[src/rtl/pwm_pkg.sv]
// Shared definitions for the PWM on-time timer: channel state encoding and
// default counter widths used by the timer channels and the multi-channel top.
package pwm_pkg;

   typedef enum logic [1:0] {
      ST_IDLE  = 2'd0,
      ST_BLANK = 2'd1,
      ST_ON    = 2'd2,
      ST_HOLD  = 2'd3
   } ton_state_e;

   localparam int DEF_W  = 21;
   localparam int DEF_BW = 8;

endpackage

[src/rtl/ton_channel.sv]
// One on-time timer channel: a set rising edge opens an interval that ends on
// the programmed maximum on-time or on a trip after blanking, emitting a
// one-cycle reset_pwm, then enforces a minimum off-time before re-arming.
module ton_channel
   import pwm_pkg::*;
#(
   parameter int W  = DEF_W,
   parameter int BW = DEF_BW
) (
   input  logic          clk,
   input  logic          rst,
   input  logic          en,
   input  logic          set,
   input  logic          trip,
   input  logic [W-1:0]  ton_time,
   input  logic [BW-1:0] blank_time,
   input  logic [W-1:0]  toff_min,
   output logic          reset_pwm,
   output logic          busy,
   output logic          trip_flag,
   output logic [W-1:0]  ton_meas,
   output logic          meas_valid
);

   ton_state_e    state_q, state_d;
   logic [W-1:0]  cnt_q, cnt_d;
   logic          set_dly_q, set_dly_d;
   logic [W-1:0]  ton_l_q, ton_l_d;
   logic [BW-1:0] blank_l_q, blank_l_d;
   logic [W-1:0]  toff_l_q, toff_l_d;
   logic          reset_pwm_q, reset_pwm_d;
   logic          meas_valid_q, meas_valid_d;
   logic          trip_flag_q, trip_flag_d;
   logic [W-1:0]  ton_meas_q, ton_meas_d;

   logic          set_pos;
   logic          end_to;
   logic          end_tr;
   logic [W-1:0]  blank_last;
   logic [W-1:0]  toff_last;

   assign set_pos    = set & ~set_dly_q;
   assign end_to     = (cnt_q == ton_l_q);
   assign end_tr     = trip & (state_q == ST_ON);
   // Last counter value of the blanking / off-time windows; only compared in
   // states that are entered with a non-zero window, so no underflow matters.
   assign blank_last = W'(blank_l_q) - W'(1);
   assign toff_last  = toff_l_q - W'(1);

   // Next-state, counter, latched-program and output-register logic.
   always_comb begin
      state_d      = state_q;
      cnt_d        = cnt_q;
      set_dly_d    = set;
      ton_l_d      = ton_l_q;
      blank_l_d    = blank_l_q;
      toff_l_d     = toff_l_q;
      reset_pwm_d  = 1'b0;
      meas_valid_d = 1'b0;
      trip_flag_d  = trip_flag_q;
      ton_meas_d   = ton_meas_q;

      unique case (state_q)
         ST_IDLE: begin
            cnt_d = '0;
            if (set_pos && en) begin
               ton_l_d   = ton_time;
               blank_l_d = blank_time;
               toff_l_d  = toff_min;
               state_d   = (blank_time == '0) ? ST_ON : ST_BLANK;
            end
         end

         ST_BLANK, ST_ON: begin
            if (!en) begin
               state_d = ST_IDLE;
               cnt_d   = '0;
            end else if (end_to || end_tr) begin
               reset_pwm_d  = 1'b1;
               meas_valid_d = 1'b1;
               ton_meas_d   = cnt_q;
               trip_flag_d  = end_tr;
               cnt_d        = '0;
               state_d      = (toff_l_q == '0) ? ST_IDLE : ST_HOLD;
            end else begin
               cnt_d = cnt_q + W'(1);
               if (state_q == ST_BLANK && cnt_q == blank_last) begin
                  state_d = ST_ON;
               end
            end
         end

         ST_HOLD: begin
            if (!en || cnt_q == toff_last) begin
               state_d = ST_IDLE;
               cnt_d   = '0;
            end else begin
               cnt_d = cnt_q + W'(1);
            end
         end

         default: begin
            state_d = ST_IDLE;
            cnt_d   = '0;
         end
      endcase
   end

   // Channel state register with synchronous reset.
   always_ff @(posedge clk) begin
      if (rst) begin
         state_q      <= ST_IDLE;
         cnt_q        <= '0;
         set_dly_q    <= 1'b0;
         ton_l_q      <= '0;
         blank_l_q    <= '0;
         toff_l_q     <= '0;
         reset_pwm_q  <= 1'b0;
         meas_valid_q <= 1'b0;
         trip_flag_q  <= 1'b0;
         ton_meas_q   <= '0;
      end else begin
         state_q      <= state_d;
         cnt_q        <= cnt_d;
         set_dly_q    <= set_dly_d;
         ton_l_q      <= ton_l_d;
         blank_l_q    <= blank_l_d;
         toff_l_q     <= toff_l_d;
         reset_pwm_q  <= reset_pwm_d;
         meas_valid_q <= meas_valid_d;
         trip_flag_q  <= trip_flag_d;
         ton_meas_q   <= ton_meas_d;
      end
   end

   assign reset_pwm  = reset_pwm_q;
   assign meas_valid = meas_valid_q;
   assign trip_flag  = trip_flag_q;
   assign ton_meas   = ton_meas_q;
   assign busy       = (state_q != ST_IDLE);

endmodule

[src/rtl/ton_multi_timer.sv]
// Multi-channel on-time timer: one independent ton_channel per PWM phase,
// with the packed programming and measurement buses sliced per channel.
module ton_multi_timer
   import pwm_pkg::*;
#(
   parameter int CH = 4,
   parameter int W  = DEF_W,
   parameter int BW = DEF_BW
) (
   input  logic             clk,
   input  logic             rst,
   input  logic [CH-1:0]    en,
   input  logic [CH-1:0]    set,
   input  logic [CH-1:0]    trip,
   input  logic [CH*W-1:0]  ton_time,
   input  logic [CH*BW-1:0] blank_time,
   input  logic [CH*W-1:0]  toff_min,
   output logic [CH-1:0]    reset_pwm,
   output logic [CH-1:0]    busy,
   output logic [CH-1:0]    trip_flag,
   output logic [CH*W-1:0]  ton_meas,
   output logic [CH-1:0]    meas_valid
);

   for (genvar g = 0; g < CH; g++) begin : g_ch
      ton_channel #(
         .W  (W),
         .BW (BW)
      ) u_ch (
         .clk        (clk),
         .rst        (rst),
         .en         (en[g]),
         .set        (set[g]),
         .trip       (trip[g]),
         .ton_time   (ton_time[g*W +: W]),
         .blank_time (blank_time[g*BW +: BW]),
         .toff_min   (toff_min[g*W +: W]),
         .reset_pwm  (reset_pwm[g]),
         .busy       (busy[g]),
         .trip_flag  (trip_flag[g]),
         .ton_meas   (ton_meas[g*W +: W]),
         .meas_valid (meas_valid[g])
      );
   end

endmodule

[config.mk]
export PLATFORM = asap7
export DESIGN_NAME = ton_multi_timer
export DESIGN_NICKNAME = d
export VERILOG_FILES = /design/src/rtl/pwm_pkg.sv /design/src/rtl/ton_channel.sv /design/src/rtl/ton_multi_timer.sv
export SDC_FILE = /design/constraint.sdc
export NUM_CORES = 1
export LEC_CHECK = 0
export BUFFER_PORTS_ARGS = -buffer_cell BUFx2_ASAP7_75t_R
export CAP_MARGIN = 40
export CORE_UTILIZATION = 60
export CORNER = TC
export DETAILED_ROUTE_END_ITERATION = 12
export PLACE_DENSITY = 0.91
export SLEW_MARGIN = 20
export SYNTH_ARGS = -nofsm -noshare
export SYNTH_HDL_FRONTEND = slang
export SYNTH_HIERARCHICAL = 1
export SYNTH_MINIMUM_KEEP_SIZE = 0
export SYNTH_SLANG_ARGS = --single-unit
[constraint.sdc]
# times in ps, capacitances in fF
create_clock -name clk -period 1050 [get_ports clk]
set_clock_uncertainty 20 [all_clocks]
set_input_delay 52.5 -clock clk [delete_from_list [all_inputs] [get_ports clk]]
set_output_delay 52.5 -clock clk [all_outputs]
set_load 2 [all_outputs]
==> out/summary.txt, run 1 <==
Compound-Gate Fraction of Synth Area = 18.2%
Total CTS buffers = 22
CTS tree = built
Post-DRT Antenna Nets = 0
Drt total wl = 8670 um
Worst Setup Path Type = reg -> reg
FP Rows = 83
Clock latency on the worst-skew pair = 96 ps
Final #Nets = 3211
DR vias = 26700
Mean Syn Cell Area = 0.133 sq um
Initial drt markers = 712
Fmax achieved = 1.89 GHz
Cells after synthesis = 2324
Number of synthesis warnings = 36
Post-route DRC = 0
Dpl cell area = 323 sq um
Post-DR wirelength/cell = 2.73 um
GPL Wtd Cong = 0.620
# IOs = 314
Crit share post-route = 50.5%
Commonest non-fill, non-tap cell in the layout = BUFx2
Post-synthesis simple-gate area fraction = 24.4%
TritonRoute pass-1 iters = 4
Filler instances = 1759
M3 usage in global routing = 34.7%
Seq/Total Area, Yosys = 36.7%
Port buffer count = 313
Most frequent cells in the layout = BUFx2, DFFHQNx1, OA211x2
Pin count of the biggest net entering global routing = 78
Initial Utilization = 60.8%
Vias in the first global route = 23900
Ant. Diodes = 0
Register bit count reported by yosys = 388
Overflow after GRT = 0
Asr flop ratio synth = 0%
GR M4 Demand/Resource = 4.17%
Area Overhead vs Synth = 20.3%
Clock tree buffer depth = 3
Power Total = 1.55 mW
Post-CTS repair timing setup buffer count = 0
Fin crit period = 530 ps
Horiz. Die Dim = 24.7 um
Core area = 507 sq um
Clock transition at path regs = 17 ps
Synth Cell Area = 308 sq um
Die Area = 608 sq um
Worst Hold Class = in -> reg
Syn_nets = 2538
Final hold viol count = 0
All-Layer GR Usage = 16.1%
Slew Limit Fails = 0
Reg area = 113 sq um
Die Ht = 24.7 um
Slew HR = 21.1%
Footprint of the multi-input gates = 171 sq um
Worst endpoint required time = 1117 ps
CTS HTree Levels = 1
Unrepaired setup endpoints after global routing = no
Final setup fails = 0
Max Cap Viol = 0
Root buffer selected by CTS = BUFx8
Actual slew at the worst max-slew pin = 253 ps
CP Launch Type = register
Share of layout cells above drive strength 1 = 50.8%
Largest family of logic cells by synthesized area = simple AND/OR/NAND/NOR gates
VDD IR max = 0.00216 V
Critical Path AT = 597 ps
Post-detailed-placement half-perimeter wirelength = 5210 um
Power Dens Cells = 4180 mW/mm^2
XOR/XNOR share of the synthesized area = 12.9%
Resized Gates After CTS = 0
Pleak = 350 nW
First-pass GRT wire length = 12800 um
Vias per cell = 8.39
M2 Use GR = 34.0%
Top_reg_cell synth = DFFHQNx1
Final setup TNS = 0 ps
Most Crowded Layer GR = M3
CTS sink cnt = 388
CP Max Fanout = 21
Design area = 371 sq um
Critical path capture point type = register
Adder-cell share of the synthesized area = 0.128%
Count of different cell masters after synthesis = 38
Status = completed
-- cells in the mapped netlist (all sizes together) (3+ instances only) --
| cell | instances | area share, % |
|---|---|---|
| DFFHQN | 388 | 37 |
| OA211 | 294 | 11 |
| NAND2 | 271 | 7.7 |
| INV | 211 | 3.0 |
| BUF | 196 | 4.7 |
| XNOR2 | 135 | 7.0 |
| XOR2 | 113 | 5.9 |
| AND3 | 106 | 3.0 |
| AND4 | 96 | 3.2 |
| OR3 | 95 | 2.7 |
| AO21 | 65 | 1.8 |
| OR4 | 43 | 1.4 |
| AND5 | 37 | 1.4 |
| OAI21 | 36 | 1.4 |
| NOR2 | 34 | 0.97 |
| AND2 | 32 | 0.91 |
| OA21 | 31 | 1.0 |
| OR5 | 29 | 1.1 |
| OR2 | 28 | 0.79 |
| AOI21 | 15 | 0.57 |
| AO221 | 13 | 0.62 |
| NOR3 | 12 | 0.62 |
| NAND3 | 11 | 0.57 |
| AO22 | 6 | 0.26 |
| AO32 | 6 | 0.23 |
| AOI211 | 4 | 0.23 |
| AO211 | 3 | 0.23 |
| AOI221 | 3 | 0.20 |
| MAJ | 3 | 0.13 |
| OA31 | 3 | 0.21 |
-- layer usage --
metal,vias to the layer above,wire length (um)
M4,485,1190
M2,13800,2610
M3,2873,4380
M6,4,2
M5,10,480
M1,9469,-
M7,-,1
-- state kept, by name, indices dropped and copies added (netlist names) --
register / count
g_ch.u_ch/trip_flag: 4
g_ch.u_ch/ton_l_q: 84
g_ch.u_ch/blank_l_q: 32
g_ch.u_ch/ton_meas: 84
g_ch.u_ch/meas_valid: 4
g_ch.u_ch/set_dly_q: 4
g_ch.u_ch/state_q: 8
g_ch.u_ch/toff_l_q: 84
g_ch.u_ch/cnt_q: 84
-- power by group --
group	switching (mW)	leakage, nW	internal, mW
Clock	0.159	13.8	0.171
Combinational	0.298	251	0.327
Sequential	0.0629	85.9	0.530
-- metrics by stage --
| step | cells | worst slack, ps | utilization [%] | hold slack, ps |
|---|---|---|---|---|
| 6_report | 3179 | 520 | 73.1 | 2.58 |
| 5_1_grt | 3179 | 514 | 73.1 | 0.135 |
| 4_1_cts | 3161 | 536 | 72.8 | 0.0279 |
| 3_5_place_dp | 2618 | 547 | 63.8 | 55.7 |
| 3_3_place_gp | 2614 | 555 | 63.5 | 55.5 |
| 2_1_floorplan | 2324 | 595 | - | 28.2 |
-- worst paths after layout --
kind / startpoint / end / slack (ps) / cells after the start
max reg2reg: g_ch[0].u_ch/toff_l_q[1]$_SDFFE_PP0P_ / g_ch[0].u_ch/cnt_q[7]$_SDFF_PP0_ / 520 / 8
max: g_ch[0].u_ch/toff_l_q[1]$_SDFFE_PP0P_ / g_ch[0].u_ch/cnt_q[7]$_SDFF_PP0_ / 520 / 8
min reg2reg: g_ch[1].u_ch/ton_meas[14]$_SDFFE_PP0P_ / g_ch[1].u_ch/ton_meas[14]$_SDFFE_PP0P_ / 56 / 2
min: rst / g_ch[2].u_ch/state_q[0]$_SDFFE_PP0P_ / 3 / 3
-- worst max-delay path: stages, from the launching register on --
cell      delay [ps]
DFFHQNx1          75
AND5x1            96
AND3x1            50
AND5x1            46
XNOR2x2           37
OR5x1             47
OR3x1             34
AO21x1            70
AND4x1            36
-- logic make-up after synthesis --
kind of cell / after synthesis
fa+ha+maj: 3
xor+xnor: 248
simple gates: 794
flops: 388
buf+inv: 407
compound gates: 484
-- area by class of cell --
type	instances	area share [%]
Multi-Input combinational cell	1529	46.2
Sequential cell	388	30.5
Timing Repair Buffer	845	17.0
Clock inverter	7	0.212
Inverter	211	2.50
Tap cell	166	1.31
Clock buffer	33	2.29
-- timing repair --
item                                   CTS  global route
setup endpoints to repair                0             0
endpoints found under the hold margin  212            16
hold buffers                           503            16
No activity file was read; power rests on OpenSTA's default activity.
==> run 2, diff against run 1 <==
- ABC_AREA: default -> 1
- PLACE_DENSITY: 0.91 -> 0.9
- clock period: 1050 -> 510 ps (I/O delays scaled with it)
==> run 2 against run 1 <==
Compared with the run above: design area up 18%; flip-flop and latch count unchanged; via count up 9.8%.
==> out/summary.txt, run 2 <==
Min-delay src = ton_time[76]
Register bit count reported by yosys = 388
Fmax achieved = 2.11 GHz
Reg-to-Reg Start = g_ch[0].u_ch/toff_l_q[1]$_SDFFE_PP0P_
List of most frequent post-synthesis cells = INVx1, DFFHQNx1, NAND2x1
Most numerous cell in the Yosys netlist = INVx1
GPL Wtd Cong = 0.575
TritonRoute pass-1 iters = 4
Worst Hold Class = in -> reg
GR M4 Demand/Resource = 3.07%
Overflow after GRT = 0
Reg2reg end = g_ch[0].u_ch/cnt_q[13]$_SDFF_PP0_
Slew HR = 24.1%
CP max stage delay = 72 ps
Status = completed
All-Layer GR Usage = 15.2%
Final setup TNS = 0 ps
Initial Utilization = 60.9%
Levels on crit path = 14
Hold WS = 3.42 ps
M2 Use GR = 31.6%
Unrepaired setup endpoints after global routing = no
Synth top area share = 31.2%
Critical Path AT = 533 ps
Fin crit period = 475 ps
# IOs = 314
VDD IR max = 0.00297 V
Clock tree buffer depth = 3
Area Overhead vs Synth = 21.0%
Post-DR wirelength/cell = 2.26 um
FP Rows = 90
Worst r2r path cells = 14
First-pass GRT wire length = 14100 um
CP Launch Type = register
Top cells by area, synth = DFFHQNx1, XOR2x2, OA211x2, NAND2x1, INVx1
Clock latency on the worst-skew pair = 94 ps
Die Area = 707 sq um
Seq/Total Area, Yosys = 31.2%
Critical path capture point type = register
CP Max Fanout = 21
Actual slew at the worst max-slew pin = 243 ps
Hold Path End = g_ch[3].u_ch/ton_l_q[13]$_SDFFE_PP0P_
Number of synthesis warnings = 36
Top delay family on crit path = simple AND/OR/NAND/NOR gates
Core area = 596 sq um
Yosys top cell by area = DFFHQNx1
Slowest-stage cell, CP = DFFHQNx1
Post-DRT Antenna Nets = 0
Synth Cell Area = 363 sq um
Final hold viol count = 0
Final worst slack = 35.2 ps
Most Crowded Layer GR = M3
Vias per cell = 7.25
Resized Gates After CTS = 0
Initial drt markers = 783
Hold path depth = 5
Mean Syn Cell Area = 0.121 sq um
CTS tree = built
Crit share post-route = 93.1%
Die Ht = 26.6 um
CTS HTree Levels = 1
Pin count of the biggest net entering global routing = 74
Post-route DRC = 0
CP dominant cell by count = AOI21x1
Max Cap Viol = 0
Port buffer count = 313
Worst Path Buf+Inv = 3
Internal reg-to-reg setup slack = 35 ps
Power Dens Cells = 7780 mW/mm^2
Vias in the first global route = 27800
Crit-path cells = NAND2x2, NOR2x2, NAND2x2, NOR2x1, INVx1, AOI21x1, INVx1, AOI21x1, NAND2x1, NOR3x1, AOI21x1, OAI21x1, BUFx3, NOR2x1
Final setup fails = 0
Syn_nets = 3201
Ant. Diodes = 0
Commonest non-fill, non-tap cell in the layout = BUFx2
Horiz. Die Dim = 26.6 um
Most frequent cells in the layout = BUFx2, INVx1, DFFHQNx1
M3 usage in global routing = 34.4%
Asr flop ratio synth = 0%
Clock transition at path regs = 19 ps
Count of different cell masters after synthesis = 31
Total CTS buffers = 22
Placement Setup Slack = 66.8 ps
CTS sink cnt = 388
Post-detailed-placement half-perimeter wirelength = 5370 um
Pleak = 408 nW
Slew Limit Fails = 0
Final #Nets = 4064
DR vias = 29300
Worst endpoint required time = 568 ps
Worst Setup Path Type = reg -> reg
Share of layout cells above drive strength 1 = 46.2%
Power Total = 3.41 mW
Root buffer selected by CTS = BUFx8
Cells after synthesis = 2987
Drt total wl = 9130 um
Top_reg_cell synth = DFFHQNx1
Post-layout util = 73.7%
[run 2: cell count changes after synthesis, moves of 71 or more]
cell     previous run  this run
INVx1             211       555
NOR2x1             34       260
XOR2x2            113       234
OR3x1              95       184
NAND2x1           271       351
AND3x1            105        34
AND4x1             96        25
[run 2: layer usage]
metal | up-vias | wire [um]
M6 | 2 | 0
M5 | 4 | 414
M3 | 2294 | 4780
M7 | - | 5
M1 | 11100 | -
M4 | 380 | 987
M2 | 15500 | 2940
[run 2: per-stage QoR]
| stage | instances | area [sq um] |
|---|---|---|
| floorplan | 2987 | 363 |
| global placement | 3352 | 381 |
| detailed placement | 3354 | 382 |
| CTS | 4042 | 439 |
| global route | 4042 | 439 |
| finish | 4042 | 439 |
[run 2: logic make-up after synthesis]
kind of cell | Yosys count | share of synthesized area [%]
and+or+nand+nor | 1093 | 29.5
buffers and inverters | 713 | 10.1
AOI/OAI and AO/OA | 469 | 14.8
DFF | 388 | 31.2
xor gates and xnor gates | 324 | 14.4
[run 2: area by class of cell]
class	count	area, sq um
repair buffers	994	73.3
inverters	558	24.5
flip-flops and latches	388	113
clock buffers	29	7.83
well taps	180	5.25
fillers	2220	157
multi-input cells	1886	213
clock inverters	7	1.95
[run 2: worst max path at each step]
stage	start	end
CTS	g_ch[2].u_ch/toff_l_q[3]$_SDFFE_PP0P_	g_ch[2].u_ch/cnt_q[16]$_SDFF_PP0_
floorplan	g_ch[3].u_ch/toff_l_q[0]$_SDFFE_PP0P_	g_ch[3].u_ch/cnt_q[0]$_SDFF_PP0_
global placement	g_ch[3].u_ch/toff_l_q[0]$_SDFFE_PP0P_	g_ch[3].u_ch/cnt_q[20]$_SDFF_PP0_
global route	g_ch[1].u_ch/toff_l_q[1]$_SDFFE_PP0P_	g_ch[1].u_ch/cnt_q[16]$_SDFF_PP0_
finish	g_ch[0].u_ch/toff_l_q[1]$_SDFFE_PP0P_	g_ch[0].u_ch/cnt_q[13]$_SDFF_PP0_
detailed placement	g_ch[1].u_ch/toff_l_q[1]$_SDFFE_PP0P_	g_ch[1].u_ch/cnt_q[14]$_SDFF_PP0_
[run 2: tightest hold or removal path: stages]
cell and delay [ps]:
BUFx2 14, BUFx2 17, BUFx2 16, OR3x1 17, OA211x2 24
[run 2: timing repair]
action,CTS,global route
endpoints found under the hold margin,221,0
setup buffers,0,0
hold buffers,652,0
[run 2: power by group]
part	switching, mW	total [mW]	internal [mW]
clock network	0.337	0.669	0.333
registers	0.0929	1.14	1.05
logic	0.868	1.60	0.732
total	1.30	3.41	2.12
==> run 3, diff against run 2 <==
- ABC_AREA: 1 -> 0
- CORE_UTILIZATION: 60 -> 59
- CTS_BUF_LIST: default -> BUFx16f_ASAP7_75t_R
==> run 3 against run 2 <==
Compared with the run above: design area fell by 13%; total power is 3.8% lower; combinational power is 16% lower; non-clock buffer count is the same; core utilization up 0.37 points; fmax down 4.4%; register-to-register slack lost 22 ps; largest power group unchanged; global-route usage up 0.82 points; final cell count decreased by 18%.
==> out/summary.txt, run 3 (synthesis results as in run 1) <==
Status = completed
Max Cap Viol = 0
Worst r2r path cells = 8
Vias per cell = 8.18
Comb pwr share = 40.8%
Commonest non-fill, non-tap cell in the layout = BUFx2
DR vias = 27200
CTS sink cnt = 388
# IOs = 314
CTS Hold Bufs = 543
Worst Setup Path Type = reg -> reg
CP dominant cell by count = AND5x1
Slew Limit Fails = 0
Clock latency on the worst-skew pair = 80 ps
Final #Nets = 3360
Reg2reg end = g_ch[3].u_ch/cnt_q[15]$_SDFF_PP0_
Footprint of the multi-input gates = 171 sq um
Power Dens Cells = 8590 mW/mm^2
Worst setup path end = g_ch[3].u_ch/cnt_q[15]$_SDFF_PP0_
Die Ht = 24.9 um
Post-DR wirelength/cell = 2.65 um
Pin count of the biggest net entering global routing = 97
TritonRoute pass-1 iters = 4
Clock network fraction of design power = 22.3%
Post-CTS repair timing setup buffer count = 0
Part of the power in registers = 36.9%
Worst endpoint required time = 560 ps
Die Area = 618 sq um
Most frequent cells in the layout = BUFx2, DFFHQNx1, OA211x2
FP Rows = 84
CP Max Fanout = 21
Final hold viol count = 0
Crit share post-route = 97.4%
Internal reg-to-reg setup slack = 13 ps
Share of layout cells above drive strength 1 = 53.1%
Post-detailed-placement half-perimeter wirelength = 5310 um
Root buffer selected by CTS = BUFx16f
CTS tree = built
Area Overhead vs Synth = 24.2%
Fin crit period = 497 ps
CTS HTree Levels = 1
Final setup fails = 0
Worst Hold Class = in -> reg
Actual slew at the worst max-slew pin = 161 ps
Sw power = 1.10 mW
Horiz. Die Dim = 24.9 um
Power Total = 3.29 mW
Timing startpoint of the critical path = g_ch[3].u_ch/toff_l_q[1]$_SDFFE_PP0P_
Slew HR = 49.6%
Initial drt markers = 738
Pleak = 371 nW
Ant. Diodes = 0
CP max stage delay = 72 ps
First-pass GRT wire length = 12800 um
Clock tree buffer depth = 3
Core area = 517 sq um
Final setup TNS = 0 ps
Post-route DRC = 0
CP Launch Type = register
Post-DRT Antenna Nets = 0
Resized Gates After CTS = 0
Overflow after GRT = 0
Cell Int Power = 2.19 mW
Unrepaired setup endpoints after global routing = no
GPL Wtd Cong = 0.651
Port buffer count = 313
Total CTS buffers = 22
Fmax achieved = 2.01 GHz
VDD IR max = 0.00338 V
Drt total wl = 8840 um
Vias in the first global route = 24500
Crit-path cells = AND4x1, AND5x1, AND5x1, XNOR2x2, OR5x1, OR3x1, AO21x1, AND3x2
Clock transition at path regs = 17 ps
Filler instances = 1834
Slowest-stage cell, CP = DFFHQNx1
All-Layer GR Usage = 16.0%
Critical Path AT = 547 ps
Initial Utilization = 59.6%
Reg-to-Reg Start = g_ch[3].u_ch/toff_l_q[1]$_SDFFE_PP0P_
Reg area = 113 sq um
Switching part of the total = 33.3%
Critical path capture point type = register
-- run 3: worst min-delay path by stage --
| stage | slack (ps) | cells after the start | from | endpoint |
|---|---|---|---|---|
| final | 6 | 5 | blank_time[24] | g_ch[3].u_ch/state_q[1]$_SDFFE_PP0P_ |
| after global routing | 2 | 5 | set[0] | g_ch[0].u_ch/set_dly_q$_SDFF_PP0_ |
| after CTS | -39 | 2 | blank_time[29] | g_ch[3].u_ch/blank_l_q[5]$_SDFFE_PP0P_ |
| after detailed placement | 34 | 2 | set[3] | g_ch[3].u_ch/set_dly_q$_SDFF_PP0_ |
| after global placement | 34 | 2 | set[3] | g_ch[3].u_ch/set_dly_q$_SDFF_PP0_ |
| after floorplan | 1 | 1 | rst | g_ch[0].u_ch/state_q[0]$_SDFFE_PP0P_ |
-- run 3: power groups by stage --
| stage | sequential, mW | combinational, mW | clock (mW) |
|---|---|---|---|
| floorplan | 1.21 | 1.03 | 0 |
| global placement | 1.24 | 1.14 | 0 |
| detailed placement | 1.24 | 1.16 | 0 |
| CTS | 1.21 | 1.27 | 0.724 |
| global route | 1.22 | 1.37 | 0.754 |
| finish | 1.21 | 1.34 | 0.733 |
-- run 3: metal layers --
metal,global-route usage [%],up-vias,wire length (um)
M1,-,9767,-
M2,33.3,14200,2620
M3,35.4,2742,4530
M4,4.12,488,1250
M5,4.50,9,426
M6,0,2,1
M7,0,-,1
-- run 3: cell type report --
cell class	instances	share of cell area (%)
timing repair buffer	994	19.3
clock inverter	12	0.309
multi-input combinational	1529	44.8
inverter	211	2.42
clock buffer	28	2.35
sequential	388	29.6
tap	168	1.28
-- run 3: worst max-delay path, delay by kind of cell (launching register included) --
kind             cells  cell delay (ps)
flip-flops           1               72
AO/OA/AOI/OAI        1               71
XOR/XNOR             1               37
AND/OR/NAND/NOR      6              289
-- run 3: per-stage QoR --
step	hold slack, ps	instances	setup WS [ps]	area [sq um]	util (%)
after global placement	33.6	2661	33.9	327	63.2
after detailed placement	33.8	2661	24.5	327	63.2
final	5.95	3330	13.2	383	74.0
after CTS	-39.5	3244	20.1	376	72.8
after global routing	2.32	3330	5.24	383	74.0
after floorplan	1.19	2324	55.3	308	-
